File: src/rtl/decode_pkg.sv
// Shared decode-stage constants: default widths and result-source indices.
package decode_pkg;
    localparam int NUM_SRC = 3;
    localparam int REG_AW  = 5;
    localparam int DATA_W  = 32;

    localparam int SRC_ALU = 0;
    localparam int SRC_MUL = 1;
    localparam int SRC_FPU = 2;
endpackage

File: src/rtl/rr_arbiter.sv
// Round-robin arbiter: search starts at the pointer, pointer moves past the winner on advance.
module rr_arbiter import decode_pkg::*; #(
    parameter int NUM_SRC = decode_pkg::NUM_SRC
) (
    input  logic               clk,
    input  logic               rst,
    input  logic [NUM_SRC-1:0] req,
    input  logic               advance,
    output logic [NUM_SRC-1:0] gnt
);
    localparam int PW = (NUM_SRC > 1) ? $clog2(NUM_SRC) : 1;

    logic [PW-1:0] ptr;
    logic [PW-1:0] ptr_nxt;

    always_comb begin : sel
        int  idx;
        logic found;
        gnt     = '0;
        ptr_nxt = ptr;
        found   = 1'b0;
        idx     = 0;
        for (int k = 0; k < NUM_SRC; k++) begin
            idx = (int'(ptr) + k) % NUM_SRC;
            // Grant is masked while in reset so nothing is accepted during it.
            if (rst && !found && req[idx]) begin
                gnt[idx] = 1'b1;
                found    = 1'b1;
                ptr_nxt  = PW'((idx + 1) % NUM_SRC);
            end
        end
    end

    always_ff @(posedge clk or negedge rst) begin
        if (!rst)
            ptr <= '0;
        else if (advance)
            ptr <= ptr_nxt;
    end
endmodule

File: src/rtl/wb_arbiter.sv
// Write-back arbiter: round-robin grant of one result per cycle onto the registered
// register-file write port, plus per-bank pending scoreboard driving the decode stall.
module wb_arbiter import decode_pkg::*; #(
    parameter int DATA_W  = decode_pkg::DATA_W,
    parameter int REG_AW  = decode_pkg::REG_AW,
    parameter int NUM_SRC = decode_pkg::NUM_SRC
) (
    input  logic                      clk,
    input  logic                      rst,
    input  logic [NUM_SRC-1:0]        src_valid,
    output logic [NUM_SRC-1:0]        src_ready,
    input  logic [NUM_SRC*REG_AW-1:0] src_rd,
    input  logic [NUM_SRC-1:0]        src_fp,
    input  logic [NUM_SRC*DATA_W-1:0] src_data,
    output logic [REG_AW-1:0]         write_reg,
    output logic [DATA_W-1:0]         write_data,
    output logic                      reg_write_i,
    output logic                      FPR_GPR_sel,
    input  logic                      issue_valid,
    input  logic [REG_AW-1:0]         issue_rd,
    input  logic                      issue_fp,
    input  logic [REG_AW-1:0]         rs1,
    input  logic [REG_AW-1:0]         rs2,
    input  logic                      rs1_fp,
    input  logic                      rs2_fp,
    input  logic [REG_AW-1:0]         rd_chk,
    input  logic                      rd_chk_fp,
    output logic                      stall
);
    localparam int NREG = 1 << REG_AW;

    logic [NUM_SRC-1:0] gnt;
    logic               accept;
    logic [REG_AW-1:0]  win_rd;
    logic [DATA_W-1:0]  win_data;
    logic               win_fp;
    logic               win_x0;

    rr_arbiter #(.NUM_SRC(NUM_SRC)) u_rr (
        .clk     (clk),
        .rst     (rst),
        .req     (src_valid),
        .advance (accept),
        .gnt     (gnt)
    );

    assign src_ready = gnt;
    assign accept    = |gnt;

    always_comb begin
        win_rd   = '0;
        win_data = '0;
        win_fp   = 1'b0;
        for (int i = 0; i < NUM_SRC; i++) begin
            if (gnt[i]) begin
                win_rd   = src_rd[i*REG_AW +: REG_AW];
                win_data = src_data[i*DATA_W +: DATA_W];
                win_fp   = src_fp[i];
            end
        end
    end

    // GPR x0 results are consumed but never reach the register file.
    assign win_x0 = !win_fp && (win_rd == '0);

    always_ff @(posedge clk or negedge rst) begin
        if (!rst) begin
            reg_write_i <= 1'b0;
            write_reg   <= '0;
            write_data  <= '0;
            FPR_GPR_sel <= 1'b0;
        end else begin
            reg_write_i <= accept && !win_x0;
            if (accept && !win_x0) begin
                write_reg   <= win_rd;
                write_data  <= win_data;
                FPR_GPR_sel <= win_fp;
            end
        end
    end

    logic [NREG-1:0] gpr_pend, fpr_pend;
    logic [NREG-1:0] gpr_set, fpr_set, gpr_clr, fpr_clr;

    always_comb begin
        gpr_set = '0;
        fpr_set = '0;
        gpr_clr = '0;
        fpr_clr = '0;
        if (issue_valid) begin
            if (issue_fp)
                fpr_set[issue_rd] = 1'b1;
            else if (issue_rd != '0)
                gpr_set[issue_rd] = 1'b1;
        end
        if (reg_write_i) begin
            if (FPR_GPR_sel)
                fpr_clr[write_reg] = 1'b1;
            else
                gpr_clr[write_reg] = 1'b1;
        end
    end

    // Set is applied after clear: a same-cycle re-issue belongs to a younger producer.
    always_ff @(posedge clk or negedge rst) begin
        if (!rst) begin
            gpr_pend <= '0;
            fpr_pend <= '0;
        end else begin
            gpr_pend <= (gpr_pend & ~gpr_clr) | gpr_set;
            fpr_pend <= (fpr_pend & ~fpr_clr) | fpr_set;
        end
    end

    assign stall = (rs1_fp    ? fpr_pend[rs1]    : gpr_pend[rs1])
                 | (rs2_fp    ? fpr_pend[rs2]    : gpr_pend[rs2])
                 | (rd_chk_fp ? fpr_pend[rd_chk] : gpr_pend[rd_chk]);
endmodule
File: config.mk
export PLATFORM = asap7
export DESIGN_NAME = wb_arbiter
export DESIGN_NICKNAME = d
export VERILOG_FILES = /design/src/rtl/decode_pkg.sv /design/src/rtl/rr_arbiter.sv /design/src/rtl/wb_arbiter.sv
export SDC_FILE = /design/constraint.sdc
export NUM_CORES = 1
export LEC_CHECK = 0
export BUFFER_PORTS_ARGS = -buffer_cell BUFx2_ASAP7_75t_R
export CORE_MARGIN = 1.5
export CORE_UTILIZATION = 51
export CORNER = WC
export CTS_BUF_LIST = BUFx2_ASAP7_75t_R BUFx4_ASAP7_75t_R BUFx8_ASAP7_75t_R
export DETAILED_ROUTE_END_ITERATION = 10
export PLACE_DENSITY = 0.76
export SYNTH_ARGS = -nofsm -noshare
export SYNTH_HDL_FRONTEND = slang
export SYNTH_SLANG_ARGS = --single-unit
File: constraint.sdc
# times in ps, capacitances in fF
create_clock -name clk -period 635 [get_ports clk]
set_clock_uncertainty 10 [all_clocks]
set_input_delay 95.25 -clock clk [delete_from_list [all_inputs] [get_ports clk]]
set_output_delay 95.25 -clock clk [all_outputs]
set_load 5 [all_outputs]
File: asap7_excerpts/config.mk
# Excerpt of asap7/config.mk
# A value set with ?= is a default, which the design's own settings replace.
export DONT_USE_CELLS          = *x1p*_ASAP7* *xp*_ASAP7*
export DONT_USE_CELLS          += SDF* ICG*
export PLACE_DENSITY ?= 0.60
export MIN_ROUTING_LAYER       ?= M2
export MIN_CLK_ROUTING_LAYER   ?= M4
export MAX_ROUTING_LAYER       ?= M7
File: asap7_excerpts/tech.lef
# Excerpt of asap7/lef/asap7_tech_1x_201209.lef
LAYER M2
  TYPE ROUTING ;
  DIRECTION HORIZONTAL ;
  WIDTH 0.018 ;
  PITCH 0.045 0.036 ;
END M2
LAYER M3
  TYPE ROUTING ;
  DIRECTION VERTICAL ;
  PITCH 0.036 ;
  WIDTH 0.018 ;
END M3
LAYER M4
  TYPE ROUTING ;
  DIRECTION HORIZONTAL ;
  PITCH 0.048 ;
  WIDTH 0.024 ;
END M4
LAYER M5
  TYPE ROUTING ;
  DIRECTION VERTICAL ;
  PITCH 0.048 ;
  WIDTH 0.024 ;
END M5
LAYER M6
  TYPE ROUTING ;
  DIRECTION HORIZONTAL ;
  PITCH 0.064 ;
  WIDTH 0.032 ;
END M6
LAYER M7
  TYPE ROUTING ;
  DIRECTION VERTICAL ;
  PITCH 0.064 ;
  WIDTH 0.032 ;
  TYPE ROUTING ;
  DIRECTION VERTICAL ;
END M7
# Excerpt of asap7/lef/asap7sc7p5t_28_R_1x_220121a.lef
SITE asap7sc7p5t
  CLASS CORE ;
  SIZE 0.054 BY 0.270 ;
END asap7sc7p5t
File: asap7_excerpts/setRC.tcl
# Excerpt of asap7/setRC.tcl
# Resistance in kohm and capacitance in fF, per um of wire. Final timing uses extracted values instead.
set_layer_rc -layer M2 -resistance 4.62311E-02 -capacitance 1.84542E-01
set_layer_rc -layer M3 -resistance 3.63251E-02 -capacitance 1.53955E-01
set_layer_rc -layer M4 -resistance 2.03083E-02 -capacitance 1.89434E-01
set_layer_rc -layer M5 -resistance 1.93005E-02 -capacitance 1.71593E-01
set_layer_rc -layer M6 -resistance 1.18619E-02 -capacitance 1.76146E-01
set_layer_rc -layer M7 -resistance 1.25311E-02 -capacitance 1.47030E-01
set_wire_rc -signal -resistance 3.23151E-02 -capacitance 1.73323E-01
set_wire_rc -clock -resistance 5.13971E-02 -capacitance 1.44549E-01
File: asap7_excerpts/cells.lib
/* Excerpt of the cell library that the flow read, with its values unchanged. It holds, for a
   selection of cell families, the type with the most instances after synthesis of the first run.
   Some cells of the worst setup path after synthesis of the first run are included. Some of that
   path's arcs have their delay table, in full. Where several tables fit an arc's edges, the slowest
   sets its delay; tables that set no delay on this path are left out. The other tables are samples,
   cut to their first index points. All files have the units and conditions of the first. Other
   cells, attributes and tables are omitted. */
/* asap7/lib/NLDM/asap7sc7p5t_INVBUF_RVT_SS_nldm_220122.lib.gz */
library (asap7sc7p5t_INVBUF_RVT_SS_nldm_211120) {
  delay_model : table_lookup;
  capacitive_load_unit (1,ff);
  leakage_power_unit : "1pW";
  time_unit : "1ps";
  voltage_unit : "1V";
  input_threshold_pct_fall : 50;
  input_threshold_pct_rise : 50;
  nom_temperature : 100;
  nom_voltage : 0.63;
  output_threshold_pct_fall : 50;
  output_threshold_pct_rise : 50;
  slew_lower_threshold_pct_fall : 10;
  slew_lower_threshold_pct_rise : 10;
  slew_upper_threshold_pct_fall : 90;
  slew_upper_threshold_pct_rise : 90;
  operating_conditions (PVT_0P63V_100C) {
    process : 1;
    temperature : 100;
    voltage : 0.63;
  }
  cell (INVx1_ASAP7_75t_R) {
    area : 0.04374;
    leakage_power () {
      value : 707.158;
    }
    pin (Y) {
      direction : output;
      function : "!A";
    }
    pin (A) {
      direction : input;
      capacitance : 0.578766;
    }
  }
}
/* asap7/lib/NLDM/asap7sc7p5t_OA_RVT_SS_nldm_211120.lib.gz */
library (asap7sc7p5t_OA_RVT_SS_nldm_211120) {
  lu_table_template (delay_template_7x7_x1) {
    variable_1 : input_net_transition;
    variable_2 : total_output_net_capacitance;
  }
  power_lut_template (power_template_7x7_x1) {
    variable_1 : input_transition_time;
    variable_2 : total_output_net_capacitance;
  }
  cell (OA211x2_ASAP7_75t_R) {
    area : 0.11664;
    leakage_power () {
      value : 2244.72;
    }
    pin (Y) {
      direction : output;
      function : "(A1 * B * C) + (A2 * B * C)";
      timing () {
        related_pin : "B";
        timing_sense : positive_unate;
        timing_type : combinational;
        when : "(A1 * A2 * C)";
        cell_fall (delay_template_7x7_x1) {
          index_1 ("5, 10, 20, 40, 80, 160, 320");
          index_2 ("1.44, 2.88, 5.76, 11.52, 23.04, 46.08, 92.16");
          values ( \
            "52.6754, 58.8834, 68.6641, 84.8274, 114.046, 170.411, 282.341", \
            "54.3689, 60.5942, 70.3764, 86.6268, 115.854, 172.225, 284.156", \
            "57.5715, 63.7942, 73.5612, 89.8033, 119.07, 175.448, 287.356", \
            "64.5959, 70.8144, 80.6286, 96.8584, 126.142, 182.533, 294.458", \
            "79.7972, 85.8514, 95.6142, 111.83, 141.093, 197.478, 309.389", \
            "105.545, 112.206, 122.343, 138.857, 168.102, 224.511, 336.308", \
            "141.372, 148.87, 160.256, 177.742, 207.79, 264.297, 376.009" \
          );
        }
      }
      internal_power () {
        related_pin : "C";
        when : "(!A1 * A2 * B)";
        rise_power (power_template_7x7_x1) {
          index_1 ("5, 10");
          index_2 ("1.44, 2.88");
          values ( \
            "0.144204, 0.147983", \
            "0.143526, 0.147316" \
          );
        }
      }
    }
    pin (A1) {
      direction : input;
      capacitance : 0.452518;
    }
    pin (A2) {
      direction : input;
      capacitance : 0.481403;
    }
    pin (B) {
      direction : input;
      capacitance : 0.364942;
    }
    pin (C) {
      direction : input;
      capacitance : 0.375156;
    }
  }
}
/* asap7/lib/NLDM/asap7sc7p5t_SEQ_RVT_SS_nldm_220123.lib */
library (asap7sc7p5t_SEQ_RVT_SS_nldm_220123) {
  power_lut_template (passive_power_template_7x1) {
    variable_1 : input_transition_time;
  }
  cell (DFFASRHQNx1_ASAP7_75t_R) {
    area : 0.37908;
    leakage_power () {
      value : 4004.39;
    }
    pin (QN) {
      direction : output;
      function : "IQN";
    }
    pin (CLK) {
      direction : input;
      capacitance : 0.433982;
      internal_power () {
        when : "(!D * !RESETN * !SETN * !QN)";
        rise_power (passive_power_template_7x1) {
          index_1 ("5, 10");
          values ( \
            "0.212268, 0.210696" \
          );
        }
      }
    }
    pin (D) {
      direction : input;
      capacitance : 0.527811;
    }
    pin (RESETN) {
      direction : input;
      capacitance : 0.704025;
    }
    pin (SETN) {
      direction : input;
      capacitance : 1.02641;
    }
    ff (IQN,IQNN) {
      clear : "!SETN";
      clocked_on : "CLK";
      next_state : "!D";
      preset : "!RESETN";
    }
  }
}
/* asap7/lib/NLDM/asap7sc7p5t_SIMPLE_RVT_SS_nldm_211120.lib.gz */
library (asap7sc7p5t_SIMPLE_RVT_SS_nldm_211120) {
  lu_table_template (delay_template_7x7_x1) {
    variable_1 : input_net_transition;
    variable_2 : total_output_net_capacitance;
  }
  cell (NAND2x1_ASAP7_75t_R) {
    area : 0.08748;
    leakage_power () {
      value : 1019.9;
    }
    pin (Y) {
      direction : output;
      function : "(!A) + (!B)";
    }
    pin (A) {
      direction : input;
      capacitance : 0.924899;
    }
    pin (B) {
      direction : input;
      capacitance : 0.924444;
    }
  }
  cell (OR4x1_ASAP7_75t_R) {
    area : 0.10206;
    pin (Y) {
      direction : output;
      function : "(A) + (B) + (C) + (D)";
      timing () {
        related_pin : "B";
        timing_sense : positive_unate;
        timing_type : combinational;
        cell_fall (delay_template_7x7_x1) {
          index_1 ("5, 10, 20, 40, 80, 160, 320");
          index_2 ("0.72, 1.44, 2.88, 5.76, 11.52, 23.04, 46.08");
          values ( \
            "53.5933, 59.8954, 70.001, 86.7188, 116.28, 172.637, 284.142", \
            "54.46, 60.7786, 70.8689, 87.5914, 117.189, 173.514, 285.011", \
            "56.2461, 62.5703, 72.6589, 89.3761, 118.943, 175.312, 286.807", \
            "60.2463, 66.5584, 76.6712, 93.4106, 122.963, 179.326, 290.829", \
            "68.0551, 74.5163, 84.7357, 101.497, 131.176, 187.468, 298.966", \
            "79.5323, 86.1476, 96.8014, 114.194, 144.554, 201.183, 312.567", \
            "98.5122, 105.698, 116.668, 134.674, 165.344, 222.549, 334.694" \
          );
        }
      }
    }
    pin (A) {
      direction : input;
      capacitance : 0.553988;
    }
    pin (B) {
      direction : input;
      capacitance : 0.50988;
    }
    pin (C) {
      direction : input;
      capacitance : 0.505853;
    }
    pin (D) {
      direction : input;
      capacitance : 0.524946;
    }
  }
}
=== Yosys cells after proc, flatten, opt, wreduce, memory -nomap -nowiden ===
Index checks and enable logic that the tools add are counted.

* Input port bits: 144
* Register bits: 105
* Output and inout port bits: 43

* Add/subtract/negate cells: 5
* Reduce and logical (&&, ||, !) cells: 21
* Bitwise operators: 10
* Mux-type cells: 60
* Order comparisons: 13
* Div/mod/pow operators: 6

{| class="wikitable"
|+ Operators by type and width
! operator !! count
|-
| 2-to-1 mux 32 bit || 12
|-
| modulo 32 x 3 -> 32 bit, second input constant || 5
|-
| adder 32 x 2 -> 32 bit, second input constant || 3
|-
| >= comparator 32 x 1 -> 1 bit, second input constant || 3
|-
| < comparator 32 x 4 -> 1 bit, second input constant || 3
|-
| bitwise AND 32 bit || 2
|-
| inverter 32 bit || 2
|-
| bitwise OR 32 bit || 2
|-
| modulo 3 x 3 -> 32 bit, second input constant || 1
|-
| binary-select mux 1 bit (select 5 bit) || 6
|-
| < comparator 5 x 6 -> 1 bit, second input constant || 5
|-
| 2-to-1 mux 1 bit || 25
|-
| 2-to-1 mux 5 bit || 3
|-
| logical AND 1 bit || 12
|-
| demux 1 bit (select 5 bit) || 2
|-
| >= comparator 5 x 1 -> 1 bit, second input constant || 2
|-
| 2-to-1 mux 3 bit || 3
|-
| binary-select mux 1 bit (select 2 bit) || 3
|-
| demux 1 bit (select 2 bit) || 3
|-
| 2-to-1 mux 2 bit || 3
|-
| bitwise OR 3 bit || 2
|-
| zero test 5 bit || 1
|-
| nonzero test 5 bit || 1
|-
| zero test 1 bit || 4
|-
| other kinds (6) || 7
|}

=== Depth between registers and ports, before layout ===
Gate-level depths: netlist of the first run.

* Depth in word-level cells: 21
* Depth in mapped cells: 10
* Gate-level depth less buffers: 8

=== By module ===
A second synthesis of the first run with hierarchy kept.

* Cells, all modules: 906
* Area, all modules: 115.167 um^2

{| class="wikitable"
|+ Modules (own cells, without submodules)
! module !! seq. area each (um^2) !! area an instance (um^2) !! instances !! cells each
|-
| wb_arbiter || 39.045 || 108.563 || 1 || 848
|-
| rr_arbiter || 0.758 || 6.605 || 1 || 58
|}

=== Worst setup path after synthesis of the first run ===
Ideal clock, no wire load.

* Path type: input port to output port
* Start: input rs2[1]
* End: output stall
* Path slack: 39.6 ps
* Stages on the path: 9
* Arrival: 490.2 ps
* Required time: 529.8 ps
* Path through: BUFx3 BUFx3 NAND2x1 OA211x2 OR3x1 AND3x1 OR3x1 AO32x1 OR4x1

* Longest elaborated chain between the ends: 5
* Elaborated cells between the ends (all ways): 7

{| class="wikitable"
|+ RTL lines
! what !! RTL line !! source
|-
| start: declaration || wb_arbiter.sv:23 || <nowiki>input logic [REG_AW-1:0] rs2,</nowiki>
|-
| binary-select mux 1 bit (select 5 bit) || wb_arbiter.sv:116 || <nowiki>| (rs2_fp ? fpr_pend[rs2] : gpr_pend[rs2])</nowiki>
|-
| 2-to-1 mux 1 bit (not written as such) || wb_arbiter.sv:116 ||
|-
| 2-to-1 mux 1 bit (*) || wb_arbiter.sv:116 ||
|-
| bitwise OR 1 bit (*) || wb_arbiter.sv:116 ||
|-
| bitwise OR 1 bit (*) || wb_arbiter.sv:117 || <nowiki>| (rd_chk_fp ? fpr_pend[rd_chk] : gpr_pend[rd_chk]);</nowiki>
|-
| end: declaration || wb_arbiter.sv:28 || <nowiki>output logic stall</nowiki>
|}

Mark *: on every way between the ends. The rest lies on a longest branch, timed or not. The select of a mux whose other input is x is not followed.

=== Worst setup path after layout of the first run ===
* Start: register gpr_pend[15]
* End: output stall

* Longest elaborated chain between the ends: 5
* Elaborated cells between the ends (all ways): 11

{| class="wikitable"
|+ RTL lines
! what !! RTL line !! source
|-
| start: declaration || wb_arbiter.sv:82 || <nowiki>logic [NREG-1:0] gpr_pend, fpr_pend;</nowiki>
|-
| start signal: assignment || wb_arbiter.sv:110 || <nowiki>gpr_pend <= (gpr_pend & ~gpr_clr) | gpr_set;</nowiki>
|-
| binary-select mux 1 bit (select 5 bit), on equally long branches || wb_arbiter.sv:115, wb_arbiter.sv:116 ||
|-
| 2-to-1 mux 1 bit, on equally long branches (2 in series) || wb_arbiter.sv:115, wb_arbiter.sv:116 ||
|-
| bitwise OR 1 bit || wb_arbiter.sv:116 ||
|-
| bitwise OR 1 bit (*) || wb_arbiter.sv:117 ||
|}

Marks and branches as above.

=== Cells and area after synthesis of the first run, for the excerpt's cell types ===
{| class="wikitable"
|+ Instances and area
! cell !! count !! area of all instances (um^2)
|-
| INVx1 || 142 || 6.211
|-
| DFFASRHQNx1 || 105 || 39.803
|-
| NAND2x1 || 104 || 9.098
|-
| OA211x2 || 89 || 10.381
|-
| OR4x1 || 6 || 0.612
|-
| other types (26) || 464 || 48.129
|-
| all cells || 910 || 114.234
|}

=== Slew, load and delay along the worst setup path after synthesis of the first run ===
Ideal clock, no wire load.

* Path type: input port to output port
* Arrival at the input port: 95.2 ps

{| class="wikitable"
|+ Arcs
! cell !! timing arc !! edges !! slew at the input (ps) !! load capacitance (fF) !! arc delay (ps) !! output arrival (ps)
|-
| BUFx3 || A to Y || rise to rise || 0.0 || 7.26 || 33.6 || 128.9
|-
| BUFx3 || A to Y || rise to rise || 40.4 || 9.25 || 52.0 || 180.9
|-
| NAND2x1 || A to Y || rise to fall || 49.9 || 0.36 || 17.3 || 198.2
|-
| OA211x2 || B to Y || fall to fall || 20.6 || 0.51 || 53.8 || 252.0
|-
| OR3x1 || C to Y || fall to fall || 19.7 || 0.50 || 44.5 || 296.5
|-
| AND3x1 || C to Y || fall to fall || 16.7 || 0.51 || 25.2 || 321.7
|-
| OR3x1 || B to Y || fall to fall || 10.7 || 0.38 || 41.1 || 362.8
|-
| AO32x1 || A2 to Y || fall to fall || 15.5 || 0.51 || 43.1 || 405.8
|-
| OR4x1 || B to Y || fall to fall || 16.6 || 5.00 || 84.4 || 490.2
|}

* Arrival: 490.2 ps
* Required time: 529.8 ps
* Path slack: 39.6 ps

==> metrics.md, run 1 <==
| Metric | Value |
|---|---|
| TritonCTS clock tree | `done` |
| PnR worst setup slack | `-40.7 ps` |
| CTS Buffer Depth | `2` |
| Clock root buffer | `BUFx4` |
| Seq cells post-synth | `around 110` |
| Rows | `between 50 and 60` |
| Worst path required time | `530 ps` |
| Top cell type by total area after synthesis | `DFFASRHQNx1` |
| Critical Path Max Stage Delay | `roughly 130 ps` |
| Fraction of layout cells with a size suffix above 1 | `35.3%` |
| Via count | `9955` |
| Compound-Gate Fraction of Synth Area | `33.7%` |
| Drt via density | `approximately 7.6` |
| Final setup TNS | `-40.7 ps` |
| Post-Place Cells | `1278` |
| # port buffers | `186` |
| Simple-Gate Fraction of Synth Area | `20.3%` |
| Final Cycle Share | `106%` |
| Cells along the critical path | `NAND2x1, OA211x2, OR5x1, OA22x2, AO32x1, OR4x1, BUFx3` |
| Hold Path Stages | `2` |
| RSZ-0062 raised after global routing | `true` |
| DRC errors left | `0` |
| CTS H-Tree Depth | `3` |
| Crit path max-delay family | `compound AO/OA/AOI/OAI gates` |
| CTS sink count | `105` |
| Reg2Reg Depth | `7` |
| Die area | `323 um^2` |
| Adder-Cell Fraction of Synth Area | `less than 1%` |
| Number of cells on the critical path | `7` |
| First-pass GRT wire length | `4660 um` |
| Pwr dens | `5670 nW/um^2` |
| Drt initial violations | `370` |
| Initial Utilization | `52.6%` |
| Synth cell count leaders | `INVx1 (142), DFFASRHQNx1 (105), NAND2x1 (104)` |
| Largest cells by area after synthesis | `DFFASRHQNx1 (35%), OA211x2 (9.1%), NAND2x1 (8.0%)` |
| Syn Area/Cell | `0.126 um^2` |
| 1st-pass router iterations | `6` |
| Reg clk slew, reported paths | `50 ps` |
| Hpwl dp | `2430 um` |
| Largest regs | `fpr_pend: 32 flops, gpr_pend: 32 flops, write_data: 32 flops` |
| Die extent in x | `18.0 um` |
| Core ar. | `217 um^2` |
| Detailed-route wire length per cell | `~2.3 um` |
| Type of origin of the critical path | `flip-flop` |
| Worst-path maximum fanout | `4` |
| Most frequent cell after synthesis | `INVx1` |
| Ys async rst share | `100%` |
| Post-Synthesis Cells | `between 900 and 1000` |
| Cell area after synthesis | `roughly 110 um^2` |
| Worst setup EP type | `output pin` |
| Final hold viol count | `0` |
| Largest net degree at the start of global routing | `104` |
| Share of the synthesized area in the top cell type | `34.8%` |
| Max-cap violations | `0` |
| Failing checks | `max-slew violations, negative setup slack` |
| Max VDD drop | `0.00203 V` |
| Gp weighted congestion | `0.594` |
| Layout area overhead | `19.0%` |
| CP Buf/Inv Count | `1` |
| Outcome | `finished with violations` |
| Largest family of logic cells by synthesized area | `compound AO/OA/AOI/OAI gates` |
| Detail Route Antenna Nets | `0` |
| CP max-delay cell | `DFFASRHQNx1` |
| Synth cell types | `31` |
| M4 wire len | `around 460 um` |
| # diodes | `0` |
| IO Count | `approximately 190` |
| Max Freq | `about 1500 MHz` |
| Yosys Warn Count | `1` |
| Fill count | `approximately 1200` |
| Clock Latency Late Sink | `just under 100 ps` |
| Total wire length | `3040 um` |
| Vias in the first global route | `between 8000 and 9000` |
| Non-Filler Instances | `1302` |
| Finished Core Util | `62.6%` |
| Final net count | `roughly 1300` |
| Synth Flop Type | `DFFASRHQNx1` |
| Finished Cell Area | `136 um^2` |
| LEAKAGE | `1.27 uW` |
| Period minus WS final | `676 ps` |
| Tightest Pin Transition | `338 ps` |
| Register area share after synthesis | `34.8%` |
| Worst slew margin | `-5.57%` |
| Cts bufs inserted | `9` |
| CP Class | `flip-flop to output pin` |
| Final global-route overflow total | `0` |
| Placement-stage cell area | `133 um^2` |
| Die Y | `18.0 um` |
| M3 WL | `between 1000 and 1500 um` |
| Hold Crit Class | `input port to flip-flop` |
| WL M2 | `1070 um` |
| # setup viols final | `1` |
| WP data arrival | `570 ps` |
| GRT Total Usage | `around 11%` |
| Max Slew Vio Count | `28` |
| Xor/xnor share of the synthesized area | `0%` |
| Post-Place Setup Slack | `5.86 ps` |
## cells by family after synthesis
| kind of cell | after synthesis |
|---|---|
| buffers and inverters | 215 |
| adder cells (fa/ha/maj) | 1 |
| AO/OA/AOI/OAI | 333 |
| flip-flops | 105 |
| AND/OR/NAND/NOR | 255 |
| other | 1 |
## final timing paths
path                                              start                         end  slack [ps]
max in group asynchronous                           rst  write_data[12]$_DFFE_PN0P_         398
worst max-delay path             gpr_pend[15]$_DFF_PN0_                       stall         -41
worst max register to register  u_rr.ptr[1]$_DFFE_PN0P_  write_data[31]$_DFFE_PN0P_          35
worst min register to register    gpr_pend[0]$_DFF_PN0_       gpr_pend[0]$_DFF_PN0_          79
min in group asynchronous                           rst     u_rr.ptr[1]$_DFFE_PN0P_          26
worst min-delay path                       src_valid[1]     u_rr.ptr[1]$_DFFE_PN0P_          26
## final cells by class
cell class              instances  area, um^2  area share [%]
inverters                     145        6.47            4.76
tie cells                     105        4.59            3.38
clock inverters                 6        1.05           0.772
repair buffers                235        18.1            13.3
flip-flops and latches        105        39.8            29.3
well taps                     108        3.15            2.32
clock buffers                   9       0.919           0.675
multi-input cells             589        61.9            45.5
## repair_timing
action                                  CTS  global route
endpoints found under the setup margin    3             4
hold buffers                              1             1
setup buffers                             5             3
pin swaps                                11             4
cloned                                    0             0
endpoints found under the hold margin     2             2
gates resized for setup                   6             4
## power breakdown
part	internal (uW)	total, uW	switching (uW)
clock network	25.5	79.6	54.1
logic	174	393	219
registers	237	298	60.7
## cells in the final DEF (no fill, tap or decap), types with 4 or more instances in the layout
master and count:
DFFASRHQNx1 105, AND4x1 35, AOI22x1 6, OA211x2 89, INVx1 140, NOR2x1 6, OR3x1 55, AOI21x1 42
INVx2 4, AO222x2 32, TIEHIx1 105, OAI21x1 60, BUFx3 14, OR4x1 6, OA21x2 20, BUFx2 210
BUFx6f 10, AND2x2 15, NAND2x1 104, BUFx4 10, AO21x1 77, AND4x2 4, AND3x1 25
## worst reg2reg max path, stage by stage (launching register included)
cell,delay [ps]
DFFASRHQNx1,128
OA211x2,67
OA21x2,88
AOI22x1,61
AND4x2,78
AND3x4,54
INVx6,42
AOI21x1,43
## metal layers
metal	vias up	GRT usage, %
M4	104	4.92
M7	-	0
M5	4	2.60
M6	0	0
M3	824	21.1
M2	5335	25.5
M1	3688	-
## stage by stage
stage	hold slack, ps	total power (uW)
final	26.2	770
after detailed placement	80.5	687
after floorplan	57.0	605
after global routing	19.6	797
after CTS	1.34	766
after global placement	78.8	683
Note: power is estimated with default switching activity, not from simulation.
==> run 2: changes to the inputs <==
Settings changed: BUFFER_PORTS_ARGS -buffer_cell BUFx2_ASAP7_75t_R to -buffer_cell BUFx3_ASAP7_75t_R, CORE_ASPECT_RATIO set to 0.8, CTS_CLUSTER_SIZE set to 28.
==> run 2 against run 1 <==
Effect of this change:
- the flow finishes with violations (negative setup slack)
- utilization is essentially flat
- die area rose by 0.17%
- sequential power about the same
- via count is 3.8% higher
- count of clock-buffer cells in the layout grew 1
- largest cell class unchanged
==> metrics.md, run 2 (synthesized netlist as in run 1, its figures left out) <==
| Metric | Value |
|---|---|
| Outcome | `finished with violations` |
| Failing checks | `negative setup slack` |
| Total wire length | `3280 um (+8.0%)` |
| Largest regs | `fpr_pend: 32 flops, gpr_pend: 32 flops, write_data: 32 flops` |
| Via count | `10300 (+3.8%)` |
| Worst slew margin | `28.8% (+34 points)` |
| PnR worst setup slack | `-50.2 ps (-9.56 ps)` |
| DRC errors left | `0 (unchanged)` |
| Final global-route overflow total | `0 (unchanged)` |
| # setup viols final | `1 (unchanged)` |
| Pwr dens | `5770 nW/um^2 (+1.8%)` |
| Initial Utilization | `51.7% (-0.82 points)` |
| TritonCTS clock tree | `done` |
| Detailed-route wire length per cell | `2.55 um (+9.1%)` |
| Rows | `49 (-9.3%)` |
| Placement-stage cell area | `135 um^2 (+1.5%)` |
| Tightest Pin Transition | `228 ps (-110 ps)` |
| Clock root buffer | `BUFx4` |
| CP Class | `flip-flop to output pin` |
| Type of origin of the critical path | `flip-flop` |
| Sw Ratio | `43.3% (+0.049 points)` |
| Hold Crit Class | `input port to flip-flop` |
| Worst-path maximum fanout | `3 (-1)` |
| Hold WS | `16.2 ps (-9.92 ps)` |
| # diodes | `0 (unchanged)` |
| LEAKAGE | `1.37 uW (+7.2%)` |
| Fraction of layout cells with a size suffix above 1 | `35.1% (-0.25 points)` |
| Largest net degree at the start of global routing | `70 (-33%)` |
| Reg clk slew, reported paths | `52 ps (about the same)` |
| Max VDD drop | `0.00323 V (+59%)` |
| # port buffers | `186 (unchanged)` |
| NetSw | `345 uW (+3.6%)` |
| Final net count | `1330 (-0.30%)` |
| Clk pwr share | `10.7% (+0.4 points)` |
| Max-cap violations | `0 (unchanged)` |
| Gp weighted congestion | `0.616 (+3.6%)` |
| Final Cycle Share | `108% (+1.5 points)` |
| GRT Total Usage | `11.9% (+0.84 points)` |
| Clock Latency Late Sink | `103 ps (+5 ps)` |
| Most frequent cells in the layout | `BUFx3 (196), INVx1 (140), DFFASRHQNx1 (105), TIEHIx1 (105), NAND2x1 (104)` |
| Core ar. | `221 um^2 (+1.6%)` |
| CTS H-Tree Depth | `3 (unchanged)` |
| Final hold viol count | `0 (unchanged)` |
| Period minus WS final | `685 ps (+9.56 ps)` |
| Finished Core Util | `62.6% (about the same)` |
| Cts bufs inserted | `9 (unchanged)` |
| Drt via density | `8.02 (+4.9%)` |
| Drt initial violations | `416 (+12%)` |
| Worst setup EP type | `output pin` |
| Comb pwr share | `51.8% (+0.8 points)` |
| CTS Buffer Depth | `2 (unchanged)` |
| Crit path max-delay family | `compound AO/OA/AOI/OAI gates` |
| Max Slew Vio Count | `0 (-100%)` |
| Die Y | `16.4 um (-8.8%)` |
| Design Power | `797 uW (+3.5%)` |
| Die extent in x | `19.7 um (+9.8%)` |
| CP Buf/Inv Count | `2 (+1)` |
| Commonest non-fill, non-tap cell in the layout | `BUFx3` |
| 1st-pass router iterations | `4 (-2)` |
| P_int | `451 uW (+3.4%)` |
| Finished Cell Area | `138 um^2 (+1.6%)` |
| Cells along the critical path | `BUFx3, NAND2x1, OA211x2, AO21x1, OA21x2, OR3x1, AO32x1, OR4x1, BUFx3` |
| Most frequent CP cell | `BUFx3` |
| Hpwl dp | `2600 um (+6.9%)` |
| Detail Route Antenna Nets | `0 (unchanged)` |
| Worst path required time | `530 ps (about the same)` |
| Critical Path Max Stage Delay | `113 ps (-17 ps)` |
| First-pass GRT wire length | `4880 um (+4.8%)` |
| Max Freq | `1460 MHz (-1.4%)` |
| CP max-delay cell | `DFFASRHQNx1` |
| Sequential Power Share | `37.6% (-1.0 points)` |
| CTS sink count | `105 (unchanged)` |
| RSZ-0062 raised after global routing | `true` |
| Layout area overhead | `20.9%` |
| WP data arrival | `580 ps (+10 ps)` |
| IO Count | `187 (unchanged)` |
| Die area | `323 um^2 (+0.17%)` |
| Vias in the first global route | `8947 (+0.49%)` |
-- run 2: cell count changes in the layout (fill, tap and decap cells not counted), sizes merged --
cell,previous run,this run
BUF,244,241
-- run 2: final cells by class --
class,instances,area [um^2]
repair buffers,231,20.5
fillers,1231,82.6
flip-flops and latches,105,39.8
multi-input cells,589,61.8
inverters,145,6.47
clock buffers,10,0.991
clock inverters,6,1.08
tie cells,105,4.59
well taps,98,2.86
-- run 2: power groups by stage --
stage	Sequential, uW	Clock, uW	Combinational [uW]
after global routing	303	89.3	431
final	299	85.0	413
after detailed placement	303	0	404
after floorplan	288	0	317
after CTS	297	85.3	409
after global placement	302	0	400
-- run 2: timing repair --
| item | 4_1_cts | 5_1_grt |
|---|---|---|
| setup buffers | 6 | 2 |
| endpoints found under the hold margin | 2 | 0 |
| hold buffers | 2 | 0 |
| setup endpoints to repair | 2 | 4 |
| gates resized for setup | 4 | 4 |
| pin swaps | 14 | 7 |
-- run 2: worst paths after layout --
path                                         endpoint               startpoint  slack, ps  depth (start not counted)
setup reg to reg           write_data[19]$_DFFE_PN0P_  u_rr.ptr[1]$_DFFE_PN0P_         78                          8
max in group asynchronous       gpr_pend[1]$_DFF_PN0_                      rst        350                          4
setup / recovery                                stall   fpr_pend[23]$_DFF_PN0_        -50                          9
hold / removal                u_rr.ptr[1]$_DFFE_PN0P_             src_valid[1]         16                          2
min in group asynchronous   write_data[3]$_DFFE_PN0P_                      rst         33                          3
hold reg to reg                 gpr_pend[0]$_DFF_PN0_    gpr_pend[0]$_DFF_PN0_         74                          1
-- run 2: worst reg2reg max path: stages, from the launching register on --
cell         delay, ps
DFFASRHQNx1        125
BUFx6f              43
OA211x2             47
OA21x2              51
AOI22x1             41
AND4x2              62
AND3x4              51
INVx6               35
AOI21x1             60
-- run 2: metal layers --
layer	routed length, um	track usage [%]	up-vias
M7	0	0	-
M2	1130	29.4	5469
M5	212	3.81	0
M3	1400	20.8	1018
M1	-	-	3681
M4	537	4.60	168
M6	0	0	0
-- run 2: through the flow --
stage | TNS (ps) | instances | worst slack, ps
after floorplan | 0 | 1014 | 39.6
after global placement | 0 | 1263 | 9.06
after detailed placement | 0 | 1263 | 6.26
after CTS | -44.9 | 1287 | -44.9
after global routing | -60.1 | 1289 | -60.1
final | -50.2 | 1289 | -50.2
==> run 3: changes to the inputs <==
Settings changed: ABC_CLOCK_PERIOD_IN_PS set to 635, BUFFER_PORTS_ARGS -buffer_cell BUFx3_ASAP7_75t_R to unset, CORE_ASPECT_RATIO 0.8 to 0.9, DONT_BUFFER_PORTS set to 1, PLACE_DENSITY 0.76 to 0.69.
==> run 3 against run 2 <==
Effect of this change:
- the run still ends with negative setup slack unresolved
- via count shrank 9.8%
- sequential power about the same
- fmax grew 2.8%
- first-iteration DRC count shrank 22%
- die area shrank 0.14%
- global-route usage is 1.0 points lower
- critical path depth shrank 2
- critical path type unchanged
==> metrics.md, run 3 (synthesized netlist as in run 1, its figures left out) <==
| Metric | Value |
|---|---|
| CTS H-Tree Depth | `3 (unchanged)` |
| Reg2reg setup slack | `69 ps (-9 ps)` |
| Placement-stage cell area | `116 um^2 (-14%)` |
| Fraction of layout cells with a size suffix above 1 | `22.3% (-13 points)` |
| Hold Path Stages | `3 (+1)` |
| Die Y | `17.2 um (+5.0%)` |
| WP data arrival | `561 ps (-19 ps)` |
| Failing checks | `negative setup slack` |
| Worst-path maximum fanout | `2 (-1)` |
| CTS Buffer Depth | `2 (unchanged)` |
| Final setup TNS | `-31.7 ps (+18.5 ps)` |
| Worst hold path endpoint | `FPR_GPR_sel$_DFFE_PN0P_` |
| Max VDD drop | `0.00232 V (-28%)` |
| PnR worst setup slack | `-31.7 ps (+18.5 ps)` |
| Commonest non-fill, non-tap cell in the layout | `INVx1` |
| 1st-pass router iterations | `4 (unchanged)` |
| Clock Latency Late Sink | `103 ps (about the same)` |
| Period minus WS final | `667 ps (-18.5 ps)` |
| Rows | `52 (+6.1%)` |
| TritonCTS clock tree | `done` |
| Clock root buffer | `BUFx4` |
| Most frequent cells in the layout | `INVx1 (141), DFFASRHQNx1 (105), TIEHIx1 (105), NAND2x1 (104), OA211x2 (89)` |
| Reg2Reg Depth | `8 (unchanged)` |
| Die extent in x | `18.8 um (-4.8%)` |
| Max Freq | `1500 MHz (+2.8%)` |
| CTS sink count | `105 (unchanged)` |
| Pwr dens | `6070 nW/um^2 (+5.2%)` |
| Post-Place Cells | `1057 (-16%)` |
| Hold path start | `src_fp[0]` |
| First-pass GRT wire length | `4440 um (-9.0%)` |
| Worst slew margin | `13.9% (-15 points)` |
| Max-cap violations | `0 (unchanged)` |
| Finished Cell Area | `121 um^2 (-13%)` |
| IO Count | `187 (unchanged)` |
| Max Slew Vio Count | `0 (unchanged)` |
| Drt initial violations | `323 (-22%)` |
| Cts bufs inserted | `9 (unchanged)` |
| DRC errors left | `0 (unchanged)` |
| FF-to-FF Start | `u_rr.ptr[0]$_DFFE_PN0P_` |
| Core ar. | `221 um^2 (about the same)` |
| # port buffers | `0 (-100%)` |
| LEAKAGE | `1.06 uW (-23%)` |
| Tightest Pin Transition | `276 ps (+47.6 ps)` |
| Die area | `323 um^2 (-0.14%)` |
| Hold Crit Class | `input port to flip-flop` |
| Via count | `9327 (-9.8%)` |
| Drt via density | `8.49 (+5.8%)` |
| Largest net degree at the start of global routing | `108 (+54%)` |
| Hpwl dp | `2290 um (-12%)` |
| # diodes | `0 (unchanged)` |
| Total wire length | `3030 um (-7.7%)` |
| Layout area overhead | `5.51%` |
| Fill count | `1267 (+2.9%)` |
| CP Class | `flip-flop to output pin` |
| Gp weighted congestion | `0.605 (-1.8%)` |
| Type of origin of the critical path | `flip-flop` |
| RSZ-0062 raised after global routing | `true` |
| RR Endpoint | `write_data[20]$_DFFE_PN0P_` |
| Final net count | `1134 (-15%)` |
| Initial Utilization | `51.8% (about the same)` |
| Final global-route overflow total | `0 (unchanged)` |
| Hold WS | `5.54 ps (-10.7 ps)` |
| Final hold viol count | `0 (unchanged)` |
| Detail Route Antenna Nets | `0 (unchanged)` |
| # setup viols final | `1 (unchanged)` |
| Non-Filler Instances | `1099 (-15%)` |
| Final Cycle Share | `105% (-2.9 points)` |
| Vias in the first global route | `8001 (-11%)` |
| Largest regs | `fpr_pend: 32 flops, gpr_pend: 32 flops, write_data: 32 flops` |
| Detailed-route wire length per cell | `2.76 um (+8.2%)` |
| Worst setup EP type | `output pin` |
| Reg clk slew, reported paths | `51 ps (about the same)` |
| Outcome | `finished with violations` |
| Worst path required time | `530 ps (about the same)` |
| GRT Total Usage | `10.8% (-1.0 points)` |
run 3: worst max-delay path: stages (launching register included):
cell	delay, ps
DFFASRHQNx1	102
NAND2x1	16
OA211x2	53
OR3x1	43
OR4x1	51
OA211x2	56
AO32x1	49
OR4x2	87
run 3: how the worst max path moves through the flow:
stage | start | endpoint | slack [ps] | depth (start not counted)
6_report | gpr_pend[23]$_DFF_PN0_ | stall | -32 | 7
5_1_grt | gpr_pend[23]$_DFF_PN0_ | stall | -39 | 7
4_1_cts | fpr_pend[23]$_DFF_PN0_ | stall | -30 | 7
3_5_place_dp | rs1[0] | stall | 45 | 7
3_3_place_gp | rs1[0] | stall | 43 | 7
2_1_floorplan | rs2[1] | stall | 40 | 9
run 3: layout make-up:
type                            count  area (um^2)  area share [%]
Sequential cell                   105         39.8            33.0
Timing Repair Buffer               35         2.76            2.29
Multi-Input combinational cell    589         61.9            51.3
Tie cell                          105         4.59            3.81
Clock inverter                      5        0.962           0.798
Inverter                          145         6.46            5.36
Tap cell                          104         3.03            2.52
Clock buffer                       11         1.06           0.883
run 3: layer usage:
metal / vias to the layer above / GRT usage [%] / wire length [um]
M7: - / 0 / 0
M6: 0 / 0 / 0
M5: 0 / 3.45 / 165
M4: 160 / 4.42 / 454
M3: 812 / 19.1 / 1340
M2: 5066 / 26.7 / 1070
M1: 3289 / - / -
run 3: repair_timing:
action | in CTS | in global routing
setup buffers | 4 | 10
hold buffers | 5 | 7
hold endpoints to repair | 107 | 15
endpoints found under the setup margin | 2 | 1
pin swaps | 13 | 11
run 3: metrics by stage:
| stage | power (uW) | utilization, % | worst slack, ps |
|---|---|---|---|
| 2_1_floorplan | 605 | - | 39.6 |
| 6_report | 732 | 54.6 | -31.7 |
| 5_1_grt | 756 | 54.6 | -39.4 |
| 4_1_cts | 723 | 54.1 | -29.9 |
| 3_3_place_gp | 634 | 52.8 | 42.7 |
| 3_5_place_dp | 636 | 52.8 | 44.8 |
run 3: where the power goes:
group	internal, uW	leakage (uW)	switching (uW)
registers	237	0.266	58.9
clock network	27.6	0.0271	56.4
logic	147	0.765	205
